File: config.mk
export PLATFORM = asap7
export DESIGN_NAME = add32_seq
export DESIGN_NICKNAME = d
export VERILOG_FILES = /design/src/rtl/add32_pkg.sv /design/src/rtl/add_slice.sv /design/src/rtl/add32_seq.sv
export SDC_FILE = /design/constraint.sdc
export NUM_CORES = 1
export LEC_CHECK = 0
export BUFFER_PORTS_ARGS = -buffer_cell BUFx2_ASAP7_75t_R
export CAP_MARGIN = 0
export CORE_MARGIN = 0.5
export CORE_UTILIZATION = 35
export CORNER = BC
export CTS_CLUSTER_SIZE = 12
export DETAILED_ROUTE_END_ITERATION = 8
export SYNTH_ARGS = -nofsm -noshare
export SYNTH_HDL_FRONTEND = slang
export SYNTH_SLANG_ARGS = --single-unit
File: constraint.sdc
# times in ps, capacitances in fF
create_clock -name clk -period 520 [get_ports clk]
set_clock_uncertainty 15 [all_clocks]
set_input_delay 26 -clock clk [delete_from_list [all_inputs] [get_ports clk]]
set_output_delay 26 -clock clk [all_outputs]
set_load 5 [all_outputs]
File: src/rtl/add32_pkg.sv
// rtl/add32_pkg.sv - shared types and constants for the sequential adder
//
// Purpose: state encoding, default geometry and a width helper shared by
//          add_slice and add32_seq.
// Contents:
//   state_t    - FSM states IDLE, RUN, DONE
//   WIDTH_DEF  - default operand width (32)
//   SLICE_DEF  - default bits summed per cycle (8)
//   clog2()    - counter width for a slice count, never less than 1
package add32_pkg;

  typedef enum logic [1:0] {
    IDLE = 2'd0,
    RUN  = 2'd1,
    DONE = 2'd2
  } state_t;

  localparam int WIDTH_DEF = 32;
  localparam int SLICE_DEF = 8;

  // A single-slice configuration still needs a 1-bit counter.
  function automatic int clog2(input int n);
    int r;
    r = 1;
    while ((1 << r) < n) r++;
    return r;
  endfunction

endpackage

File: src/rtl/add_slice.sv
// rtl/add_slice.sv - combinational SLICE-bit adder used once per cycle
//
// Purpose: {co, s} = a + b + ci over SLICE bits.
// Ports:
//   a, b  in  SLICE  slice operands
//   ci    in  1      carry in
//   s     out SLICE  slice sum
//   co    out 1      carry out of the slice
module add_slice
  import add32_pkg::*;
#(
  parameter int SLICE = SLICE_DEF
) (
  input  logic [SLICE-1:0] a,
  input  logic [SLICE-1:0] b,
  input  logic             ci,
  output logic [SLICE-1:0] s,
  output logic             co
);

  assign {co, s} = {1'b0, a} + {1'b0, b} + {{SLICE{1'b0}}, ci};

endmodule

File: src/rtl/add32_seq.sv
// rtl/add32_seq.sv - multi-cycle adder, one SLICE-bit slice per clock
//
// Purpose: accepts A, B, Cin on a valid/ready handshake, sums them one slice
//          per cycle through a single shared add_slice with the carry
//          registered between slices, and holds Result/Cout until consumed.
// Optional feature macro: ADD32_OVERFLOW_EN adds the registered signed
//          Overflow output.
// Ports:
//   clk        in   1      rising-edge clock
//   rst        in   1      synchronous active-high reset
//   in_valid   in   1      operands valid
//   in_ready   out  1      ready for operands (IDLE only, registered)
//   A, B       in   WIDTH  operands
//   Cin        in   1      carry into bit 0
//   out_valid  out  1      Result/Cout (and Overflow) valid
//   out_ready  in   1      consumer takes the result
//   Result     out  WIDTH  A + B + Cin modulo 2^WIDTH
//   Cout       out  1      carry out of bit WIDTH-1
//   Overflow   out  1      signed overflow (ADD32_OVERFLOW_EN only)
module add32_seq
  import add32_pkg::*;
#(
  parameter int WIDTH = WIDTH_DEF,
  parameter int SLICE = SLICE_DEF
) (
  input  logic             clk,
  input  logic             rst,
  input  logic             in_valid,
  output logic             in_ready,
  input  logic [WIDTH-1:0] A,
  input  logic [WIDTH-1:0] B,
  input  logic             Cin,
  output logic             out_valid,
  input  logic             out_ready,
  output logic [WIDTH-1:0] Result,
  output logic             Cout
`ifdef ADD32_OVERFLOW_EN
  ,
  output logic             Overflow
`endif
);

  localparam int            NSLICE = WIDTH / SLICE;
  localparam int            CW     = clog2(NSLICE);
  localparam logic [CW-1:0] LAST   = CW'(NSLICE - 1);

  state_t             state;
  logic [WIDTH-1:0]   a_q;
  logic [WIDTH-1:0]   b_q;
  logic               carry_q;
  logic [CW-1:0]      cnt;

  logic [SLICE-1:0]   sl_a;
  logic [SLICE-1:0]   sl_b;
  logic [SLICE-1:0]   sl_s;
  logic               sl_co;

  // The one slice adder is steered to the slice selected by the counter.
  assign sl_a = a_q[cnt*SLICE +: SLICE];
  assign sl_b = b_q[cnt*SLICE +: SLICE];

  add_slice #(.SLICE(SLICE)) u_slice (
    .a  (sl_a),
    .b  (sl_b),
    .ci (carry_q),
    .s  (sl_s),
    .co (sl_co)
  );

  always_ff @(posedge clk) begin
    if (rst) begin
      state     <= IDLE;
      in_ready  <= 1'b0;
      out_valid <= 1'b0;
      Result    <= '0;
      Cout      <= 1'b0;
      cnt       <= '0;
      carry_q   <= 1'b0;
      a_q       <= '0;
      b_q       <= '0;
`ifdef ADD32_OVERFLOW_EN
      Overflow  <= 1'b0;
`endif
    end else begin
      case (state)
        IDLE: begin
          in_ready <= 1'b1;
          if (in_valid && in_ready) begin
            a_q      <= A;
            b_q      <= B;
            carry_q  <= Cin;
            cnt      <= '0;
            // Uncomputed slices read 0 while the operation runs.
            Result   <= '0;
            in_ready <= 1'b0;
            state    <= RUN;
          end
        end
        RUN: begin
          Result[cnt*SLICE +: SLICE] <= sl_s;
          carry_q <= sl_co;
          cnt     <= cnt + CW'(1);
          if (cnt == LAST) begin
            Cout      <= sl_co;
`ifdef ADD32_OVERFLOW_EN
            // Top bit of the final slice sum is Result[WIDTH-1].
            Overflow  <= (a_q[WIDTH-1] == b_q[WIDTH-1]) &&
                         (sl_s[SLICE-1] != a_q[WIDTH-1]);
`endif
            out_valid <= 1'b1;
            state     <= DONE;
          end
        end
        DONE: begin
          if (out_ready) begin
            out_valid <= 1'b0;
            // Ready the cycle after the output handshake, never the same one.
            in_ready  <= 1'b1;
            state     <= IDLE;
          end
        end
        default: begin
          state <= IDLE;
        end
      endcase
    end
  end

endmodule

# After elaboration in Yosys (flattened, before gate mapping)
# Index checks and enable logic that the tools add are counted.
word_totals:
  inputBits: 69
  word_cells: 51
  regBits: 104
  out_inout_bits: 35
op_classes:
  n_addsub: 4
  muxes: 17
  n_eq_ne: 6
  shift: 4
  reduce_logical: 11
ops:
  columns: ["cell", "n"]
  rows:
  - ["one-hot mux 32 bit (2 select lines)", 1]
  - ["indexed part select 32 x 6 -> 8 bit", 2]
  - ["negator 5 -> 34 bit", 1]
  - ["variable shift 8 x 34 -> 32 bit (first input constant)", 1]
  - ["indexed part select 8 x 34 -> 32 bit", 1]
  - ["bitwise mux 32 bit", 1]
  - ["two-way mux 32 bit", 1]
  - ["adder 8 x 8 -> 9 bit", 1]
  - ["adder 9 x 1 -> 9 bit", 1]
  - ["two-way mux 2 bit", 4]
  - ["AND reduction 2 bit", 4]
  - ["inequality test 2 bit (second input constant)", 3]
  - ["one-hot mux 1 bit (2 select lines)", 3]
  - ["one-hot mux 2 bit (3 select lines)", 1]
  - ["AND reduction 3 bit", 2]
  - ["nonzero test 2 bit", 3]
  - ["two-way mux 1 bit", 5]
  - ["== test 2 bit (second input constant)", 2]
  - ["one-hot mux 2 bit (2 select lines)", 1]
  - ["adder 2 x 1 -> 2 bit (second input constant)", 1]
  - ["== test 2 x 1 -> 1 bit (second input constant)", 1]
  - ["zero test 2 bit", 1]
  - ["logical AND 1 bit", 1]

# Longest topological paths before layout
# Gate-level depths: netlist of run 1.
depth:
  word_depth: 6
  ltp_mapped: 16
  ltp_nobuf: 12

# Modules after synthesis
# From an unflattened synthesis of run 1, not the netlist that was laid out.
hier_totals:
  cells_unflattened: 524
  area_unflattened_um2: 70.728
modules_own_cells:
  columns: ["module", "cells_each", "n_inst", "area_each_um2"]
  rows:
  - ["add32_seq", 484, 1, 65.697]
  - ["add_slice", 40, 1, 5.030]

# Worst setup path before layout of run 1
# Ideal clock, no wire load.
synth_timing:
  path_type: "reg2reg"
  from: "reg cnt[1]"
  to: "reg Result[22]"
  slack_ps: 137.0
  arrival_time_ps: 357.9
  path_buffers: 4
  synth_period_minus_slack_ps: 383.0
  path_stages_with_launch: 17
  cell_sequence: "DFFHQNx1 -> BUFx6f -> BUFx12f -> BUFx2 -> BUFx2 -> NAND2x1 -> OA211x2 -> INVx1 -> OA21x2 -> FAx1 -> FAx1 -> INVx1 -> OA211x2 -> OA21x2 -> AND3x1 -> OR4x1 -> OA211x2"
synth_between:
  elab_chain_cells: 6
  word_cells_on_any_way: 9
  classes_between: "add/sub (3); shift (4); mux (2)"
synth_rtl:
  columns: ["element", "line", "rtl"]
  rows:
  - ["start, declared", "add32_seq.sv:51", "logic [CW-1:0] cnt;"]
  - ["start signal, assigned", "add32_seq.sv:102", "cnt <= cnt + CW'(1);"]
  - ["indexed part select 32 x 6 -> 8 bit, on equally long branches", "add32_seq.sv:59, add32_seq.sv:60", null]
  - ["adder 8 x 8 -> 9 bit", "add_slice.sv:21", "assign {co, s} = {1'b0, a} + {1'b0, b} + {{SLICE{1'b0}}, ci};"]
  - ["adder 9 x 1 -> 9 bit", "add_slice.sv:21", null]
  - ["indexed part select 8 x 34 -> 32 bit", "add32_seq.sv:100", "Result[cnt*SLICE +: SLICE] <= sl_s;"]
  - ["bitwise mux 32 bit *", "add32_seq.sv:100", null]
  - ["one-hot mux 32 bit (2 select lines) *", "add32_seq.sv:85", "case (state)"]
  - ["end signal, assigned by index", "add32_seq.sv:100", null]
  - ["end, declared", "add32_seq.sv:35", "output logic [WIDTH-1:0] Result,"]
# Every way passes the cells marked *; elsewhere a longest branch is shown, timed or not.
# A chain may end at the register's enable or synchronous reset.

# Worst setup path after layout of run 1
# Same ends and word-level chain as after synthesis.

==> results.md, run 1 <==
- The run finished with clean final reports.
- Dividing the detail-routed wire length by the instance count gives 1.73 um.
- At the end of the flow the core is filled with cells to 0.448.
- The maximum buffer depth of the clock tree is 2.
- The die width is 15.6 um.
- Entering global routing, the biggest net connects 49 pins.
- The type of the setup path with the least slack is register to register.
- The number of remaining DRC errors is 0.
- Summed over all instances, the cell type with the most area after synthesis is DFFHQNx1_ASAP7_75t_R.
- The first global-routing pass estimated 2530 um of wire.
- The sequential element share of the synthesized area is 0.405.
- In the global route stage, M3 resource usage came out at 0.153.
- In the layout the commonest cells are BUFx2_ASAP7_75t_R, DFFHQNx1_ASAP7_75t_R, OA211x2_ASAP7_75t_R, INVx1_ASAP7_75t_R, NAND2x1_ASAP7_75t_R.
- The CTS sink count is between 100 and 150.
- Fill cells in the final layout number 1,108.
- The number of unique standard cell types used by synthesis is 31.
- The design draws 0.714 mW.
- The number of gates resized after CTS was 0.
- The mean area per synthesized cell is roughly 0.13 um2.
- Of the cells placed in the final design, the portion with a size suffix greater than 1 is 0.554.
- Synthesis produced a netlist with a net count of 661.
- Of the available clock period, the critical path in the final layout requires 0.739.
- The number of cells produced by synthesis is 590.
- The number of hold violations in the final report is 0.
- Dividing the detail-routed via count by the number of cells gives 6.38.
- The CTS tree is built.
- The total die area is 244 um2.
- The weighted congestion reported at the end of routability-driven placement is ~0.54.
- The area growth from synthesis to layout is 27.1%.
- The storage element area is ~30 um2.
- The power density over cell area is 7510 mW/mm2.
- Clock-pin slew was measured on the worst setup and hold paths at 23 ps.
- The worst setup path is captured at a register.
- For this configuration, the core starts out at a cell density of 0.352.
- The overall overflow remaining after global route is 0.
- The number of synthesized register bits is 104.
- The worst path in the final design needs a cycle of slightly below 400 ps, including I/O delays and setup.
- For this run, global-route usage on M4 was measured as 0.0239.
- The area share of the largest cell type after synthesis is 0.405.
- The max-cap violation count is 0.
- The count of vias placed by the detailed router is 5,859.
- The count of H-tree levels built during CTS is 3.
- The final layout contains 876 nets.
- Once layout is complete, the cells apart from fillers number about 920.
- The nature of the critical path startpoint is a register.
- For this run, global-route usage on M2 was measured as 0.196.
- The static leakage is approximately 63 nW.
- For this run, the number of Yosys warnings is 1.
- The number of failing setup endpoints in the final timing report is 0.
- The number of stages on the worst hold path is 4.
- The tree is rooted in a BUFx4_ASAP7_75t_R.
- Measured in cells, the most critical reg-to-reg path has a length of 11.
- Setup repair after global routing left no endpoint under its margin.
- The tightest min-delay check is of the primary input to register type.
- Detailed placement finished with a half-perimeter wire length of 1140 um.
- In this run the most used layer during global routing was M2.
- At the pin with the least slew margin, the transition time is 198 ps.
- In this run the core area contains 54 standard-cell rows.
- Clock tree synthesis inserted a total of 9 buffers.
- Summing every instance area after synthesis gives 74.8 um2.
- The repair_antennas step left the layout with diodes totalling 0.
- The most common library cell in the layout ignoring fill and taps is BUFx2_ASAP7_75t_R.
- STA puts the critical path data arrival time at 421 ps.
- Static timing analysis puts the maximum clock frequency at roughly 2.6 GHz.
- In this run the tightest slew margin relative to its limit is 0.382.
- The number of antenna-violating nets in the routed design is 0.
- The final count of pins violating max slew is 0.
- The number of search-and-repair iterations in the first detailed-routing pass is 4.
- The global-route usage over all layers is 0.0797.
- STA puts the critical path data required time at approximately 560 ps.
- The later pin in the worst-skew pair is clocked with a latency of 52 ps.
- The largest driver fanout on the critical path is 38.
- The tightest hold path in the finished design has a slack of 2.32 ps.
- Adding up every negative setup slack in the final design gives 0 ps.
- The number of top-level design ports is between 100 and 150.
- The highest ir drop seen on vdd is 2.13 mV.
- The via count of the first global-routing pass is approximately 5,500.
- Including well taps, the total number of placed cells is 764.
- The multi-input combinational cells in the finished layout cover a total of between 30 and 40 um2.
- Input and output buffers added on the ports amount to 103.
- Ranked by total cell area, the synthesized netlist is headed by DFFHQNx1_ASAP7_75t_R, OA211x2_ASAP7_75t_R, NAND2x1_ASAP7_75t_R.
- After floorplanning, the core was sized to cover around 210 um2.
- The vertical extent of the die is 15.6 um.
- The first-iteration detailed-routing DRC count is roughly 120.
- After detailed routing, the total wire length is roughly 1600 um.
-- what timing repair did --
| item | in CTS | in global routing |
|---|---|---|
| endpoints found under the hold margin | 74 | 9 |
| setup buffers | 0 | 0 |
| hold buffers | 129 | 9 |
-- state kept, by name, summed over array words and instances (netlist names) --
register   count
a_q           32
b_q           32
carry_q        1
Cout           1
cnt            2
in_ready       1
state          2
Result        32
out_valid      1
-- synthesized netlist by cell type --
master and n:
DFFHQNx1_ASAP7_75t_R 104, OA211x2_ASAP7_75t_R 98, INVx1_ASAP7_75t_R 73, NAND2x1_ASAP7_75t_R 70, BUFx2_ASAP7_75t_R 36, OR2x2_ASAP7_75t_R 35
NOR2x1_ASAP7_75t_R 32, AO21x1_ASAP7_75t_R 23, AND2x2_ASAP7_75t_R 21, AND3x1_ASAP7_75t_R 16, OA21x2_ASAP7_75t_R 16, AO32x1_ASAP7_75t_R 13
OR3x1_ASAP7_75t_R 10, XNOR2x2_ASAP7_75t_R 7, OR4x1_ASAP7_75t_R 5, MAJx2_ASAP7_75t_R 4, OAI22x1_ASAP7_75t_R 4, NOR3x1_ASAP7_75t_R 3
OAI21x1_ASAP7_75t_R 3, AND4x1_ASAP7_75t_R 2, AOI21x1_ASAP7_75t_R 2, BUFx3_ASAP7_75t_R 2, FAx1_ASAP7_75t_R 2, XOR2x2_ASAP7_75t_R 2
AO221x1_ASAP7_75t_R 1, BUFx12f_ASAP7_75t_R 1, BUFx4f_ASAP7_75t_R 1, BUFx6f_ASAP7_75t_R 1, INVx2_ASAP7_75t_R 1, OA22x2_ASAP7_75t_R 1
OA31x2_ASAP7_75t_R 1
-- cell families (layout without fill, tap and decap cells) --
kind of cell | after synthesis | count (layout) | share of synthesized area
xor gates and xnor gates | 9 | 9 | 0.0193
buffers and inverters | 115 | 335 | 0.0879
AOI/OAI and AO/OA | 162 | 162 | 0.244
and+or+nand+nor | 194 | 194 | 0.231
DFF | 104 | 104 | 0.405
adders and majority gates | 6 | 6 | 0.0125
-- where the power goes --
part / internal [mW] / switching (mW)
Combinational: 0.0895 / 0.0764
Sequential: 0.326 / 0.0135
Clock: 0.103 / 0.107
Total: 0.518 / 0.197
-- final cells by class --
cell class,instances,share of cell area
multi-input combinational,371,0.399
sequential,104,0.319
timing repair buffer,245,0.189
inverter,74,0.0342
tap,108,0.0331
clock buffer,13,0.0204
clock inverter,3,0.00552
-- final timing paths --
path / start / slack [ps] / end
max: cnt[1] / 136 / Result[22]
min: B[5] / 2 / b_q[5]
max reg2reg: cnt[1] / 136 / Result[22]
min reg2reg: Result[7] / 31 / Result[7]
-- metal layers --
metal	wire, um	share of wire
M2	703	0.44
M3	746	0.47
M4	118	0.074
M5	22	0.014
M6	0	0
M7	0	0
-- stage by stage --
stage / worst slack (ps) / area, um2
after floorplan: 137 / 74.8
after global placement: 142 / 82.6
after detailed placement: 137 / 82.6
after CTS: 143 / 94.5
after global routing: 123 / 95.1
final: 136 / 95.1
-- worst max-delay path, cell delays in order, from the launching register on --
cell	delay (ps)
DFFHQNx2_ASAP7_75t_R	90
INVx1_ASAP7_75t_R	42
AO21x1_ASAP7_75t_R	26
OA21x2_ASAP7_75t_R	19
FAx1_ASAP7_75t_R	31
FAx1_ASAP7_75t_R	28
INVx1_ASAP7_75t_R	10
OA211x2_ASAP7_75t_R	24
OA21x2_ASAP7_75t_R	20
NOR3x1_ASAP7_75t_R	12
OR4x1_ASAP7_75t_R	33
OA211x2_ASAP7_75t_R	25
(Power assumes the default switching activity.)
==> inputs of run 2 (changes only) <==
ABC_AREA = 1   (was unset)
clock period = 390 ps   (was 520 ps; I/O delays follow)
==> results.md, run 2 <==
- The run finished with clean final reports.
- The average routed wire per standard cell is 1.61 um (-7.0%).
- The required time reported for the critical path endpoint is 413 ps (-145 ps).
- The post-synthesis cell area is 79.9 um2 (+6.7%).
- The mean area per synthesized cell is 0.128 um2 (+1.1%).
- The synthesis warning total came to 1 (unchanged).
- The fmax came to 2.96 GHz (+14%).
- The number of cells in the finished layout apart from fillers is 1,032 (+12%).
- The combinational power share is 0.296 (+0.064).
- The number of unique standard cell types used by synthesis came to 32 (+3.2%).
- The xor-xnor portion of the synthesized cell area is 0.0183 (-0.00104).
- The number of failing setup endpoints in the final timing report came to 0 (unchanged).
- The count of vias placed by the detailed router came to 6,214 (+6.1%).
- The count of H-tree levels built during CTS is 3 (unchanged).
- The async set-or-reset flop fraction in the synthesized netlist is 0 (unchanged).
- The pin count of the biggest net entering global routing is 55 (+12%).
- The least setup slack across all paths after layout was 52.6 ps (-83.3 ps).
- The synthesized netlist net count is 694 (+5.0%).
- The overall overflow remaining after global route is 0 (unchanged).
- The total detailed-routing wirelength is 1660 um (+4.6%).
- The adder-cell share of the synthesized area is 0.00675 (-0.00572).
- The total of cells resized after clock tree synthesis is 0 (unchanged).
- The total internal power is 0.688 mW (+33%).
- The layout net count is 988 (+13%).
- The number of cells produced by synthesis is 623 (+5.6%).
- The number of buffers created by CTS came to 9 (unchanged).
- The worst slack on hold paths is 2.65 ps (+0.326 ps).
- The flip-flop cell with the highest count after synthesis is DFFHQNx1_ASAP7_75t_R.
- The ratio of final minimum period to clock period is 0.865 (+0.127).
- The largest driver fanout on the critical path came to 30 (-21%).
- Setup repair after global routing left no endpoint under its margin.
- The area share of the largest cell type after synthesis is 0.380 (-0.0256).
- Relative to the synthesized area, the layout overhead comes to 31.5%.
- The max-cap violation count is 0 (unchanged).
- The via density per instance is 6.02 (-5.7%).
- The vertical extent of the die is 16.1 um (+3.1%).
- The proportion of power drawn by the clock network is 0.246 (-0.047).
- The global-route usage over all layers was 0.0799 (+0.000217).
- The die width came to 16.1 um (+3.1%).
- The number of synthesized register bits is 104 (unchanged).
- The most common library cell in the layout ignoring fill and taps is BUFx2_ASAP7_75t_R.
- The weighted congestion reported at the end of routability-driven placement was 0.543 (+0.13%).
- The maximum buffer depth of the clock tree is 2 (unchanged).
- The length of routed M4 wiring came to 105 um (-11%).
- The area of the core region is 224 um2 (+5.2%).
- The path class of the tightest hold or removal check is primary input to register.
- The dominant combinational cell family by area after synthesis is compound AO/OA/AOI/OAI gates.
- The routed length on M3 is 840 um (+13%).
- In the layout the commonest cells are BUFx2_ASAP7_75t_R, NAND2x1_ASAP7_75t_R, DFFHQNx1_ASAP7_75t_R, INVx1_ASAP7_75t_R, OA211x2_ASAP7_75t_R.
- By area the synthesized netlist is led by DFFHQNx1_ASAP7_75t_R, NAND2x1_ASAP7_75t_R, OA211x2_ASAP7_75t_R.
- The count of buffers inserted at the top-level ports is 103 (unchanged).
- The number of top-level design ports is 104 (unchanged).
- The fraction of power spent switching nets is 0.309 (+0.0341).
- The post-place setup slack is 58.6 ps (-78.3 ps).
- The static leakage is 67.0 nW (+6.8%).
- The actual transition at the worst max-transition pin is 114 ps (-83.9 ps).
- The area fraction in compound gates after synthesis is 0.273 (+0.0293).
- The fraction of final layout cells sized beyond drive strength 1 is 0.525 (-0.0294).
- The starting density of the core is 0.357 (+0.00500).
- The total die area came to 259 um2 (+6.3%).
- The via count of the first global-routing pass is 6,015 (+9.5%).
- The total inserted antenna cells is 0 (unchanged).
- TritonCTS built the clock tree.
- The CTS sink count was 104 (unchanged).
- The clock edge transition at the registers on the reported setup and hold paths is 22 ps (about the same).
- The largest registers in the layout are Result: 32 flops, a_q: 32 flops, b_q: 32 flops.
- The sequential element share of the synthesized area is 0.380 (-0.0256).
- The nature of the critical path startpoint is a register.
- The floorplan row count is 55 (+1.9%).
- The HPWL reported at the end of detailed placement is 1180 um (+3.7%).
- The basic-gate share of the synthesized area counting and, or, nand and nor cells is 0.238 (+0.00676).
- The number of hold violations in the final report is 0 (unchanged).
- The number of antenna-violating nets in the routed design is 0 (unchanged).
- The tree is rooted in a BUFx4_ASAP7_75t_R.
- By instance count, the leading cell after synthesis is NAND2x1_ASAP7_75t_R.
- The remaining max-slew budget at the tightest pin is 0.644 (+0.262).
- The total negative slack for setup checks was 0 ps (unchanged).
- The worst path arrival time is 360 ps (-61 ps).
- The worst setup path is of the register to register kind.
- The first-pass GRT wire length is 2720 um (+7.3%).
- The number of cells in the design after placement came to 809 (+5.9%).
- The number of search-and-repair iterations in the first detailed-routing pass is 2 (-2).
- The shortest period the worst path allows came to 337 ps (-46.7 ps).
- The power density over cell area was 9490 mW/mm2 (+26%).
- The highest ir drop seen on vdd came to 2.89 mV (+35%).
- The commonest cells after synthesis are NAND2x1_ASAP7_75t_R, DFFHQNx1_ASAP7_75t_R, INVx1_ASAP7_75t_R.
- The M2 wire length is 691 um (-1.7%).
- The number of remaining DRC errors is 0 (unchanged).
- The net load switching power is 0.308 mW (+57%).
- The final count of pins violating max slew was 0 (unchanged).
- The largest total area in the synthesized netlist belongs to DFFHQNx1_ASAP7_75t_R.
- The clock latency of the later-clocked register in the worst-skew pair is 50 ps (-2 ps).
- The first-iteration detailed-routing DRC count is 114 (-0.87%).
- The endpoint type of the worst setup path is a register.
- The fraction of power consumed by sequential logic came to 0.458 (-0.017).
-- run 2: cell types whose count changed in the layout (fill, tap and decap cells not counted), sizes merged, moves of 16 or more --
cell   previous run  this run
BUF             258       334
NAND2            70       118
OA211            98        53
AOI21             2        42
OAI21             3        38
OR2              35         1
OA21             16        32
-- run 2: layout make-up --
| class | instances | area [um2] |
|---|---|---|
| clock buffers | 15 | 1.81 |
| clock inverters | 1 | 0.0729 |
| fillers | 1186 | 119 |
| inverters | 74 | 3.32 |
| multi-input cells | 409 | 42.8 |
| flip-flops and latches | 104 | 30.3 |
| well taps | 110 | 3.21 |
| repair buffers | 319 | 23.4 |
-- run 2: critical path, cell delays in order, from the launching register on --
cell and delay, ps:
DFFHQNx1_ASAP7_75t_R 72, BUFx3_ASAP7_75t_R 49, NOR2x1_ASAP7_75t_R 22, OAI21x1_ASAP7_75t_R 18, NAND2x2_ASAP7_75t_R 14, FAx1_ASAP7_75t_R 21
INVx1_ASAP7_75t_R 22, NAND2x2_ASAP7_75t_R 16, NOR2x2_ASAP7_75t_R 12, NOR2x2_ASAP7_75t_R 11, XNOR2x1_ASAP7_75t_R 23, NAND2x1_ASAP7_75t_R 11
AOI21x1_ASAP7_75t_R 10
-- run 2: what timing repair did --
item	4_1_cts	5_1_grt
endpoints found under the hold margin	86	35
setup buffers	0	0
hold buffers	168	39
-- run 2: final timing paths --
kind | from | to | slack [ps] | cells past startpoint
worst max-delay path | cnt[0] | Result[12] | 53 | 12
worst min-delay path | A[25] | a_q[25] | 3 | 5
worst max register to register | cnt[0] | Result[12] | 53 | 12
worst min register to register | Result[31] | Result[31] | 34 | 3
-- run 2: power groups by stage --
stage | registers (mW) | logic, mW | clock network, mW
floorplan | 0.469 | 0.215 | 0
global placement | 0.473 | 0.240 | 0
detailed placement | 0.473 | 0.242 | 0
CTS | 0.456 | 0.285 | 0.248
global route | 0.458 | 0.309 | 0.260
finish | 0.456 | 0.295 | 0.245
-- run 2: kinds of logic after synthesis --
| group | after synthesis |
|---|---|
| compound gates | 192 |
| xor+xnor | 9 |
| fa+ha+maj | 3 |
| buf+inv | 110 |
| flops | 104 |
| simple gates | 205 |
-- run 2: stage by stage --
step / util / area, um2 / total power, mW
after global routing: 0.469 / 105 / 1.03
after detailed placement: 0.394 / 88.0 / 0.715
after CTS: 0.457 / 102 / 0.990
after global placement: 0.394 / 88.0 / 0.713
final: 0.469 / 105 / 0.996
after floorplan: - / 79.9 / 0.684
-- run 2: per-layer routing --
layer	global-route usage	share of wire	vias to the layer above
M6	0	0	0
M7	0	0	-
M4	0.0239	0.063	50
M2	0.182	0.42	3303
M5	0.0156	0.016	0
M3	0.166	0.51	246
M1	-	-	2615
